===== config.mk =====
export PLATFORM = asap7
export DESIGN_NAME = icache
export DESIGN_NICKNAME = d
export VERILOG_FILES = /design/src/rtl/icache.sv
export SDC_FILE = /design/constraint.sdc
export NUM_CORES = 1
export LEC_CHECK = 0
export BUFFER_PORTS_ARGS = -buffer_cell BUFx2_ASAP7_75t_R
export CORE_MARGIN = 2.5
export CORE_UTILIZATION = 35
export CORNER = BC
export CTS_CLUSTER_DIAMETER = 20
export DETAILED_ROUTE_END_ITERATION = 8
export PLACE_DENSITY = 0.62
export SLEW_MARGIN = 20
export SYNTH_ARGS = -nofsm -noshare
export SYNTH_HDL_FRONTEND = slang
export SYNTH_SLANG_ARGS = --single-unit

===== constraint.sdc =====
# times in ps, capacitances in fF
create_clock -name CLK -period 1030 [get_ports CLK]
set_input_delay 206 -clock CLK [delete_from_list [all_inputs] [get_ports CLK]]
set_output_delay 206 -clock CLK [all_outputs]
set_load 1 [all_outputs]

===== src/rtl/icache.sv =====
// Direct-mapped instruction cache: 16 one-word frames, tag = addr[31:6], index = addr[5:2].
// Latency: hits are combinational in IDLE; a miss costs one IDLE cycle plus FETCH cycles until iwait drops.
// Backpressure: stalls in FETCH while memory_control holds iwait; iflush aborts any fill and forces IDLE.
module icache (
  input  logic        CLK,
  input  logic        nRST,
  input  logic        imemREN,
  input  logic [31:0] imemaddr,
  input  logic        iflush,
  output logic        ihit,
  output logic [31:0] imemload,
  output logic        iREN,
  output logic [31:0] iaddr,
  input  logic        iwait,
  input  logic [31:0] iload,
  output logic [15:0] hitcnt
);

  typedef enum logic {IDLE = 1'b0, FETCH = 1'b1} state_t;

  state_t      r_state;
  state_t      w_next;

  logic [15:0] r_valid;
  logic [25:0] r_tag  [16];
  logic [31:0] r_data [16];
  logic [31:0] r_missaddr;
  logic [15:0] r_hitcnt;

  logic [3:0]  w_index;
  logic [25:0] w_tag;
  logic [3:0]  w_fill_index;
  logic        w_lookup_hit;
  logic        w_miss;
  logic        w_fill;
  logic        w_unused_addr_bits;

  assign w_index            = imemaddr[5:2];
  assign w_tag              = imemaddr[31:6];
  assign w_fill_index       = r_missaddr[5:2];
  // Byte offset within the word never matters for a word-per-frame cache.
  assign w_unused_addr_bits = &{1'b0, imemaddr[1:0]};

  // A flush in the same cycle masks the lookup so a stale frame can never be returned.
  assign w_lookup_hit = imemREN & r_valid[w_index] & (r_tag[w_index] == w_tag) & ~iflush;
  assign w_miss       = (r_state == IDLE) & imemREN & ~w_lookup_hit & ~iflush;
  assign w_fill       = (r_state == FETCH) & ~iwait & ~iflush;

  // State register.
  always_ff @(posedge CLK or negedge nRST) begin
    if (!nRST) r_state <= IDLE;
    else       r_state <= w_next;
  end

  // Next-state logic: a miss starts a fetch, memory completion or a flush returns to IDLE.
  always_comb begin
    w_next = r_state;
    case (r_state)
      IDLE:    if (w_miss) w_next = FETCH;
      FETCH:   if (!iwait) w_next = IDLE;
      default: w_next = IDLE;
    endcase
    if (iflush) w_next = IDLE;
  end

  // Output logic: hits only in IDLE, memory request only in FETCH, zeros otherwise.
  always_comb begin
    ihit     = (r_state == IDLE) & w_lookup_hit;
    imemload = ihit ? r_data[w_index] : 32'd0;
    iREN     = (r_state == FETCH);
    iaddr    = (r_state == FETCH) ? r_missaddr : 32'd0;
  end

  // Miss address is captured once on the miss and held through the whole fetch.
  always_ff @(posedge CLK or negedge nRST) begin
    if (!nRST)       r_missaddr <= 32'd0;
    else if (w_miss) r_missaddr <= {imemaddr[31:2], 2'b00};
  end

  // Frame storage: flush clears every valid bit; a fill overwrites its frame unconditionally.
  always_ff @(posedge CLK or negedge nRST) begin
    if (!nRST) begin
      r_valid <= 16'd0;
      for (int i = 0; i < 16; i++) begin
        r_tag[i]  <= 26'd0;
        r_data[i] <= 32'd0;
      end
    end else if (iflush) begin
      r_valid <= 16'd0;
    end else if (w_fill) begin
      r_valid[w_fill_index] <= 1'b1;
      r_tag[w_fill_index]   <= r_missaddr[31:6];
      r_data[w_fill_index]  <= iload;
    end
  end

  // Saturating hit counter.
  always_ff @(posedge CLK or negedge nRST) begin
    if (!nRST)                             r_hitcnt <= 16'd0;
    else if (ihit && r_hitcnt != 16'hFFFF) r_hitcnt <= r_hitcnt + 16'd1;
  end

  assign hitcnt = r_hitcnt;

endmodule


==> flow_metrics.env, run 1 <==
export IMPL_min_path_cells=1
export IMPL_grt_ovfl_total=0
export IMPL_max_freq_mhz=981
export IMPL_syn_inst=5384
export IMPL_synth_flop_cell="DFFASRHQNx1"
export IMPL_routedWlPerCell_um=3.07
export IMPL_path_clk_slew_ps=13
export IMPL_worstPathCellList="BUFx8 -> INVx5 -> BUFx3 -> OA211x2 -> AO21x1 -> OR3x1 -> NAND3x1 -> AND3x1 -> AND4x1 -> AND5x2 -> OA21x2 -> BUFx2"
export IMPL_cpPeakStageDelay_ps=112
export IMPL_cp_startpoint="imemaddr[2]"
export IMPL_ant_nets=0
export IMPL_dieArea_um2=2660
export IMPL_period_share_pct=98.9
export IMPL_h_tree_depth=2
export IMPL_drt_initial_drc_count=1352
export IMPL_routed_wl_mm=20.3
export IMPL_setup_viol=0
export IMPL_vias_per_cell=8.17
export IMPL_syn_area_um2=761
export IMPL_syn_area_per_cell_um2=0.141
export IMPL_cts_resized=0
export IMPL_postLayoutCoreUtil_pct=38.7
export IMPL_slew_headroom_pct=-2.19
export IMPL_top_usage_layer="M2"
export IMPL_violations="max-slew violations"
export IMPL_cp_start_kind="primary input"
export IMPL_cap_viol_max_count=0
export IMPL_end_kind="output pin"
export IMPL_layout_common_cells="DFFASRHQNx1, TIEHIx1, AO21x1"
export IMPL_die_h_um=51.6
export IMPL_dp_cells=6523
export IMPL_rsz0062_at_grt="false"
export IMPL_grtUsagem3_pct=17.8
export IMPL_r2r_slack_ps=572
export IMPL_hold_path_class="reg -> reg"
export IMPL_antenna_cells=0
export IMPL_reg2reg_from="r_missaddr[4]"
export IMPL_gp_congestion=0.559
export IMPL_fin_nets=6226
export IMPL_ys_seq_area_share_pct=49.4
export IMPL_grt_start_max_net_pins=132
export IMPL_critPathBufInv=4
export IMPL_ir_worst_vdd_mv=2.19
export IMPL_io_pins=151
export IMPL_critical_path_endpoint="imemload[18]"
export IMPL_synth_area_leaders="DFFASRHQNx1, AO21x1, NAND2x1"
export IMPL_synth_cell_types=39
export IMPL_fin_ws_ps=11.0
export IMPL_crit_required_ps=824
export IMPL_grt_pass1_vias=46600
export IMPL_start_util_pct=35.4
export IMPL_dr_pass1_iters=5
export IMPL_yosysWarnings=1
export IMPL_drive_above_1_share_pct=23.2
export IMPL_grtUsagem2_pct=21.6
export IMPL_m4_usage_pct=2.18
export IMPL_cts_sinks=991
export IMPL_rows=171
export IMPL_critPathTopFamily="buffers and inverters"
export IMPL_worst_path_stages=12
export IMPL_drcViolationCount=0
export IMPL_clock_path_buffers=3
export IMPL_synth_top_area_share_pct=49.4
export IMPL_cp_max_fo=98
export IMPL_post_synth_top_area_cell="DFFASRHQNx1"
export IMPL_via_count=54100
export IMPL_r2r_end="r_data[154]"
export IMPL_cts_setup_buffers=0
export IMPL_tns_ps=0
export IMPL_hold_start="r_tag[14]"
export IMPL_cts_tree="done"
export IMPL_coreArea_um2=2150
export IMPL_tightest_slew_ps=327
export IMPL_die_w_um=51.6
export IMPL_port_buffers=146
export IMPL_leakagePower_nw=434
export IMPL_crit_type="in -> out"
export IMPL_clock_skew_ps=14.3
export IMPL_outcome="finished, violations left"
export IMPL_grt_usage_pct=8.84
export IMPL_async_reset_ff_share_pct=100
export IMPL_crit_arrival_ps=813
export IMPL_pwr_density_cell_nw_per_um2=5270
export IMPL_drv_slew=14
export IMPL_root_buffer="BUFx16f"
export IMPL_finalHoldViolCount=0
export IMPL_ff2ff_path_depth=6
export IMPL_dpl_hpwl_mm=11.4
export IMPL_place_ws_ps=112
export IMPL_numCtsBuffers=52
export IMPL_worst_path_max_delay_cell="INVx5"
export IMPL_final_cells=6624
export IMPL_synth_seq_cells=991
export IMPL_syn2layout_area_growth_pct=9.21
export IMPL_ctsHoldBuffers=0
export IMPL_grt_pass1_wl_mm=29.4
export IMPL_clk_latency_ps=86
export IMPL_min_period_ps=1019
cell usage after synthesis (all sizes together) (10+ instances only):
| cell type | instances |
|---|---|
| AND2 | 258 |
| OA21 | 399 |
| NOR2 | 372 |
| AO32 | 10 |
| OA211 | 384 |
| OR2 | 23 |
| AOI21 | 105 |
| INV | 442 |
| BUF | 495 |
| OAI21 | 28 |
| XNOR2 | 15 |
| AND3 | 201 |
| AND4 | 12 |
| AO21 | 754 |
| AO22 | 20 |
| DFFASRHQN | 991 |
| OR3 | 182 |
| NAND2 | 644 |
kinds of logic (layout without fill, tap and decap cells):
group	count (synthesis)	after routing	synth area share (%)
buffers and inverters	937	758	7.39
and+or+nand+nor	1711	1711	19.9
xor gates and xnor gates	17	17	0.358
other	2	993	0.0115
DFF	991	991	49.4
AOI/OAI and AO/OA	1726	1726	23.0
power breakdown:
part	switching (W)	total (W)	internal [W]
Combinational	0.000508	0.00108	0.000572
Clock	0.000548	0.00133	0.000784
Sequential	0.000239	0.00197	0.00173
Total	0.00130	0.00438	0.00309
metal layers:
| layer | wire, um | up-vias |
|---|---|---|
| M1 | - | 18400 |
| M2 | 7520 | 31600 |
| M3 | 9800 | 3831 |
| M4 | 2530 | 266 |
| M5 | 477 | 2 |
| M6 | 3 | 0 |
| M7 | 0 | - |
through the flow:
step,power (W),hold WS [ps],instance area [um^2]
after global placement,0.00305,38.4,799
after global routing,0.00450,40.3,831
after CTS,0.00438,39.3,828
after floorplan,0.00292,37.1,804
final,0.00438,39.3,831
after detailed placement,0.00306,39.0,799
registers in the layout (all words and copies together), names as in the netlist:
register    flops
r_tag         416
iREN            1
hitcnt         16
r_missaddr     30
r_data        512
r_valid        16
worst min-delay path by stage:
stage	endpoint	slack [ps]
finish	r_tag[14]	39
global route	r_tag[24]	40
CTS	r_tag[222]	39
detailed placement	r_tag[222]	39
global placement	r_tag[66]	38
floorplan	r_tag[14]	37
cell type report:
cell class / count / area (um^2)
flip-flops and latches: 991 / 376
multi-input cells: 3454 / 330
repair buffers: 223 / 20.7
inverters: 442 / 19.4
clock inverters: 12 / 2.81
tie cells: 993 / 43.4
fillers: 10100 / 1320
well taps: 428 / 12.5
clock buffers: 81 / 26.7
worst register-to-register path, delay by kind of cell, from the launching register on:
kind,cells,stage delay [ps]
and+or+nand+nor,3,273
AOI/OAI and AO/OA,1,16
DFF,1,60
buffers and inverters,2,88
Power figures use the tool's default switching activity.
==> run 2, diff against run 1 <==
- RECOVER_POWER: default -> 50
==> run 2 against run 1 <==
  * The run ends with max-capacitance violations, max-slew violations, negative setup slack unresolved
  * Highest routed layer unchanged
  * Worst setup slack got worse by 11 ps
  * Critical endpoint is now imemload[17]
  * Register-to-register slack got worse by 49 ps
  * Combinational power about the same
  * Sequential share of layout area increased by 0.088 points
  * Critical path type unchanged
  * Sequential power about the same
  * Die area unchanged
  * Final area decreased by 0.19%
  * Critical path depth unchanged
  * Utilization decreased by 0.075 points
  * Final cell count unchanged
  * Non-clock buffer count unchanged
==> flow_metrics.env, run 2 (synthesized netlist as in run 1, its figures left out) <==
export IMPL_place_area_um2=799
export IMPL_via_count=54300
export IMPL_final_cells=6624
export IMPL_pwr_density_cell_nw_per_um2=5280
export IMPL_crit_required_ps=824
export IMPL_rows=171
export IMPL_fin_nets=6226
export IMPL_root_buffer="BUFx16f"
export IMPL_drcViolationCount=0
export IMPL_outcome="finished, violations left"
export IMPL_grt_pass1_vias=46600
export IMPL_ir_worst_vdd_mv=2.20
export IMPL_p_int_w=0.00309
export IMPL_critPathTopFamily="buffers and inverters"
export IMPL_tightest_slew_ps=480
export IMPL_max_freq_mhz=971
export IMPL_drive_above_1_share_pct=23.1
export IMPL_regMostFlops="r_data"
export IMPL_clock_skew_ps=14.6
export IMPL_coreArea_um2=2150
export IMPL_path_clk_slew_ps=14
export IMPL_finalHoldViolCount=0
export IMPL_clk_latency_ps=84
export IMPL_dieArea_um2=2660
export IMPL_leakagePower_nw=432
export IMPL_period_share_pct=100
export IMPL_slew_headroom_pct=-49.9
export IMPL_setup_viol=2
export IMPL_cpPeakStageDelay_ps=114
export IMPL_top_regs="r_data (512), r_tag (416), r_missaddr (30)"
export IMPL_fin_ws_ps=-0.362
export IMPL_start_util_pct=35.4
export IMPL_min_period_ps=1030
export IMPL_numCtsBuffers=52
export IMPL_grt_ovfl_total=0
export IMPL_h_tree_depth=2
export IMPL_p_clk_share_pct=30.4
export IMPL_die_h_um=51.6
export IMPL_postLayoutCoreUtil_pct=38.6
export IMPL_worst_path_max_delay_cell="INVx5"
export IMPL_crit_type="in -> out"
export IMPL_dp_cells=6523
export IMPL_ctsHoldBuffers=0
export IMPL_antenna_cells=0
export IMPL_grt_usage_pct=8.84
export IMPL_syn2layout_area_growth_pct=9.00
export IMPL_routed_wl_mm=20.4
export IMPL_worstPathCellList="BUFx8 -> INVx5 -> BUFx3 -> OA211x2 -> AO21x1 -> OR3x1 -> NAND3x1 -> AND3x1 -> AND4x1 -> AND5x2 -> OA21x2 -> BUFx2"
export IMPL_critPathBufInv=4
export IMPL_largest_register_ffs=512
export IMPL_rsz0062_at_grt="false"
export IMPL_vias_per_cell=8.20
export IMPL_dr_pass1_iters=4
export IMPL_cp_start_kind="primary input"
export IMPL_cts_tree="done"
export IMPL_cts_setup_buffers=0
export IMPL_layout_common_cells="DFFASRHQNx1, TIEHIx1, AO21x1"
export IMPL_io_pins=151
export IMPL_hold_path_class="reg -> reg"
export IMPL_p_sw_w=0.00129
export IMPL_cts_resized=0
export IMPL_cap_viol_max_count=4
export IMPL_fin_area_um2=829
export IMPL_cp_max_fo=98
export IMPL_r2r_slack_ps=522
export IMPL_violations="max-capacitance violations, max-slew violations, negative setup slack"
export IMPL_clock_path_buffers=3
export IMPL_dpl_hpwl_mm=11.4
export IMPL_die_w_um=51.6
export IMPL_gp_congestion=0.559
export IMPL_crit_arrival_ps=824
export IMPL_combPwrFrac_pct=24.6
export IMPL_seq_power_share_pct=45.0
export IMPL_end_kind="output pin"
export IMPL_ant_nets=0
export IMPL_fillers=10100
export IMPL_port_buffers=146
export IMPL_grt_pass1_wl_mm=29.4
export IMPL_drv_slew=480
export IMPL_place_ws_ps=112
export IMPL_routedWlPerCell_um=3.07
export IMPL_tns_ps=-0.694
export IMPL_drt_initial_drc_count=1397
export IMPL_cts_sinks=991
export IMPL_grt_start_max_net_pins=132
export IMPL_p_sw_share_pct=29.5
[run 2: changes by cell type in the layout (fill, tap and decap cells not counted), moves of 2 or more]
cell,previous run,this run
BUFx3,49,45
NOR2x2,8,4
BUFx16f,12,10
NOR2x1,364,368
BUFx6f,21,12
BUFx2,154,170
[run 2: final cells by class]
| type | instances | area (um^2) | share of cell area, % |
|---|---|---|---|
| tie cells | 993 | 43.4 | 5.24 |
| inverters | 442 | 19.4 | 2.34 |
| repair buffers | 223 | 19.4 | 2.34 |
| well taps | 428 | 12.5 | 1.51 |
| multi-input cells | 3454 | 329 | 39.7 |
| flip-flops and latches | 991 | 376 | 45.3 |
| clock buffers | 81 | 26.7 | 3.21 |
| clock inverters | 12 | 2.81 | 0.339 |
[run 2: power groups by stage]
stage          registers [W]  logic, W  clock network (W)
2_1_floorplan        0.00196  0.000961                  0
3_3_place_gp         0.00200   0.00105                  0
3_5_place_dp         0.00200   0.00106                  0
4_1_cts              0.00197   0.00107            0.00134
5_1_grt              0.00199   0.00113            0.00138
6_report             0.00197   0.00108            0.00133
[run 2: path summary, 6_finish.rpt]
path	startpoint	to	cells past startpoint
setup / recovery	imemaddr[2]	imemload[17]	12
hold / removal	r_tag[222]	r_tag[222]	1
setup reg to reg	iREN	r_tag[221]	8
hold reg to reg	r_tag[222]	r_tag[222]	1
max in group asynchronous	nRST	r_tag[308]	4
min in group asynchronous	nRST	r_data[104]	1
[run 2: layer usage]
metal / vias to the layer above / GRT usage [%] / wire [um]
M6: 0 / 0 / 3
M7: - / 0 / 0
M5: 4 / 1.52 / 488
M1: 18400 / - / -
M4: 272 / 2.18 / 2560
M3: 3917 / 17.8 / 9810
M2: 31700 / 21.6 / 7490
[run 2: metrics by stage]
step / total power, W / hold WS, ps
2_1_floorplan: 0.00292 / 37.1
3_3_place_gp: 0.00305 / 38.4
3_5_place_dp: 0.00306 / 39.0
4_1_cts: 0.00438 / 39.3
5_1_grt: 0.00450 / 40.3
6_report: 0.00438 / 39.5
==> run 3, diff against run 2 <==
- ABC_AREA: default -> 1
- CORE_MARGIN: 2.5 -> 0.5
==> run 3 against run 2 <==
  * The run ends with max-capacitance violations, max-slew violations unresolved
  * Wire length rose by 2.3%
  * First-iteration DRC count fell by 3.1%
  * Sequential share of layout area fell by 3.0 points
  * Via count rose by 6.2%
==> flow_metrics.env, run 3 <==
export IMPL_outcome="finished, violations left"
export IMPL_violations="max-capacitance violations, max-slew violations"
export IMPL_syn_area_um2=826
export IMPL_slew_headroom_pct=-69.0
export IMPL_crit_arrival_ps=733
export IMPL_clock_skew_ps=13.3
export IMPL_port_buffers=146
export IMPL_yosysWarnings=1
export IMPL_cap_viol_max_count=7
export IMPL_min_path_cells=1
export IMPL_dieArea_um2=2460
export IMPL_grt_ovfl_total=0
export IMPL_rows=179
export IMPL_period_share_pct=91.1
export IMPL_die_h_um=49.6
export IMPL_top_regs="r_data (512), r_tag (416), r_missaddr (30)"
export IMPL_rsz0062_at_grt="false"
export IMPL_dr_pass1_iters=4
export IMPL_cp_start_kind="primary input"
export IMPL_synth_cell_types=36
export IMPL_ant_nets=0
export IMPL_layout_common_cells="AO21x1, NOR2x1, DFFASRHQNx1, TIEHIx1, NAND2x1"
export IMPL_coreArea_um2=2340
export IMPL_drive_above_1_share_pct=7.59
export IMPL_routed_wl_mm=20.8
export IMPL_r2r_slack_ps=426
export IMPL_multiInputGateArea_um2=391
export IMPL_largest_register_ffs=512
export IMPL_synth_flop_cell="DFFASRHQNx1"
export IMPL_grt_usage_pct=9.96
export IMPL_h_tree_depth=2
export IMPL_fillers=11000
export IMPL_post_synth_top_area_cell="DFFASRHQNx1"
export IMPL_drcViolationCount=0
export IMPL_syn2layout_area_growth_pct=7.62
export IMPL_ctsHoldBuffers=0
export IMPL_min_period_ps=939
export IMPL_max_freq_mhz=1070
export IMPL_async_reset_ff_share_pct=100
export IMPL_fin_nets=6856
export IMPL_synth_top_area_share_pct=45.5
export IMPL_syn_area_per_cell_um2=0.137
export IMPL_cts_tree="done"
export IMPL_m4WireLength_mm=2.40
export IMPL_drv_slew=689
export IMPL_clock_path_buffers=3
export IMPL_postLayoutCoreUtil_pct=37.9
export IMPL_ir_worst_vdd_mv=2.61
export IMPL_reg2reg_from="iREN"
export IMPL_fin_ws_ps=91.5
export IMPL_end_kind="output pin"
export IMPL_setup_viol=0
export IMPL_path_clk_slew_ps=14
export IMPL_io_pins=151
export IMPL_dpl_hpwl_mm=11.6
export IMPL_r2r_end="r_tag[31]"
export IMPL_antenna_cells=0
export IMPL_holdWs_ps=39.8
export IMPL_cts_resized=0
export IMPL_yosysMostFrequentCell="AO21x1"
export IMPL_grt_pass1_wl_mm=30.7
export IMPL_drt_m2_wl_mm=8.11
export IMPL_synth_seq_cells=991
export IMPL_crit_required_ps=824
export IMPL_cts_sinks=991
export IMPL_ff2ff_path_depth=6
export IMPL_place_ws_ps=141
export IMPL_clk_latency_ps=81
export IMPL_synth_common_cells="AO21x1, NOR2x1, DFFASRHQNx1"
export IMPL_ff_latch_area_um2=376
export IMPL_leakagePower_nw=437
export IMPL_hold_start="r_valid[5]"
export IMPL_hold_path_class="reg -> reg"
export IMPL_finalHoldViolCount=0
export IMPL_root_buffer="BUFx16f"
export IMPL_syn_inst=6025
export IMPL_numCtsBuffers=51
export IMPL_cts_setup_buffers=0
export IMPL_start_util_pct=35.2
export IMPL_cp_max_fo=50
export IMPL_tns_ps=0
export IMPL_crit_type="in -> out"
export IMPL_gp_congestion=0.559
export IMPL_die_w_um=49.6
export IMPL_via_count=57700
export IMPL_tightest_slew_ps=541
export IMPL_layout_commonest_cell="AO21x1"
export IMPL_pwr_density_cell_nw_per_um2=5400
export IMPL_grt_pass1_vias=50600
export IMPL_grt_start_max_net_pins=132
export IMPL_ys_seq_area_share_pct=45.5
export IMPL_dr_wl_m3_mm=9.95
export IMPL_drt_initial_drc_count=1354
export IMPL_routedWlPerCell_um=2.86
export IMPL_min_to="r_valid[5]"
export IMPL_synth_area_leaders="DFFASRHQNx1, AO21x1, NOR2x1"
export IMPL_vias_per_cell=7.93
export IMPL_regMostFlops="r_data"
-- run 3: critical path, stage by stage --
cell and delay, ps:
BUFx8 22, BUFx6f 33, BUFx16f 30, BUFx3 67
AND2x2 32, INVx1 9, AOI21x1 9, AOI21x1 13
NAND2x1 16, NAND3x1 22, NAND2x1 10, NOR2x1 9
NAND2x1 8, NOR2x1 9, NAND2x1 14, NOR2x2 43
AND3x1 37, BUFx2 15
-- run 3: worst max-delay path by stage --
stage                start      endpoint  slack (ps)  cells past startpoint
6_report       imemaddr[2]  imemload[19]          91                     18
5_1_grt        imemaddr[2]  imemload[19]          77                     18
4_1_cts        imemaddr[2]  imemload[19]         140                     17
3_5_place_dp   imemaddr[2]  imemload[19]         141                     17
3_3_place_gp   imemaddr[2]  imemload[26]         137                     17
2_1_floorplan  imemaddr[4]  imemload[10]         383                     15
-- run 3: through the flow --
step	cells	power, W	instance area, um^2
2_1_floorplan	7016	0.00336	869
3_3_place_gp	7176	0.00351	860
3_5_place_dp	7176	0.00352	860
4_1_cts	7270	0.00480	888
5_1_grt	7276	0.00493	889
6_report	7276	0.00480	889
-- run 3: cell type report --
cell class	count	area share [%]
multi-input cells	4147	44.0
flip-flops and latches	991	42.3
tie cells	993	4.89
clock buffers	72	2.85
repair buffers	228	2.31
inverters	375	1.89
well taps	448	1.47
clock inverters	22	0.315
-- run 3: kinds of logic (layout without fill, tap and decap cells) --
logic type,after synthesis,in the layout,share of synthesized area (%)
buffers and inverters,885,697,7.27
AND/OR/NAND/NOR,1923,1923,20.9
XOR/XNOR,18,18,0.350
flip-flops,991,991,45.5
AO/OA/AOI/OAI,2206,2206,25.9
other,2,993,0.0106
-- run 3: report_power, final --
| part | switching [W] | leakage, nW | total [W] | internal [W] |
|---|---|---|---|---|
| combinational | 0.000652 | 285 | 0.00130 | 0.000650 |
| sequential | 0.000294 | 124 | 0.00221 | 0.00191 |
| clock | 0.000542 | 27.6 | 0.00129 | 0.000749 |
| total | 0.00149 | 437 | 0.00480 | 0.00331 |
-- run 3: metal layers --
layer | GRT usage (%) | share of wire (%) | up-vias
M1 | - | - | 20200
M2 | 25.4 | 39 | 33500
M3 | 20.2 | 48 | 3802
M4 | 1.86 | 12 | 182
M5 | 1.27 | 1.8 | 2
M6 | 0 | 0 | 0
M7 | 0 | 0 | -
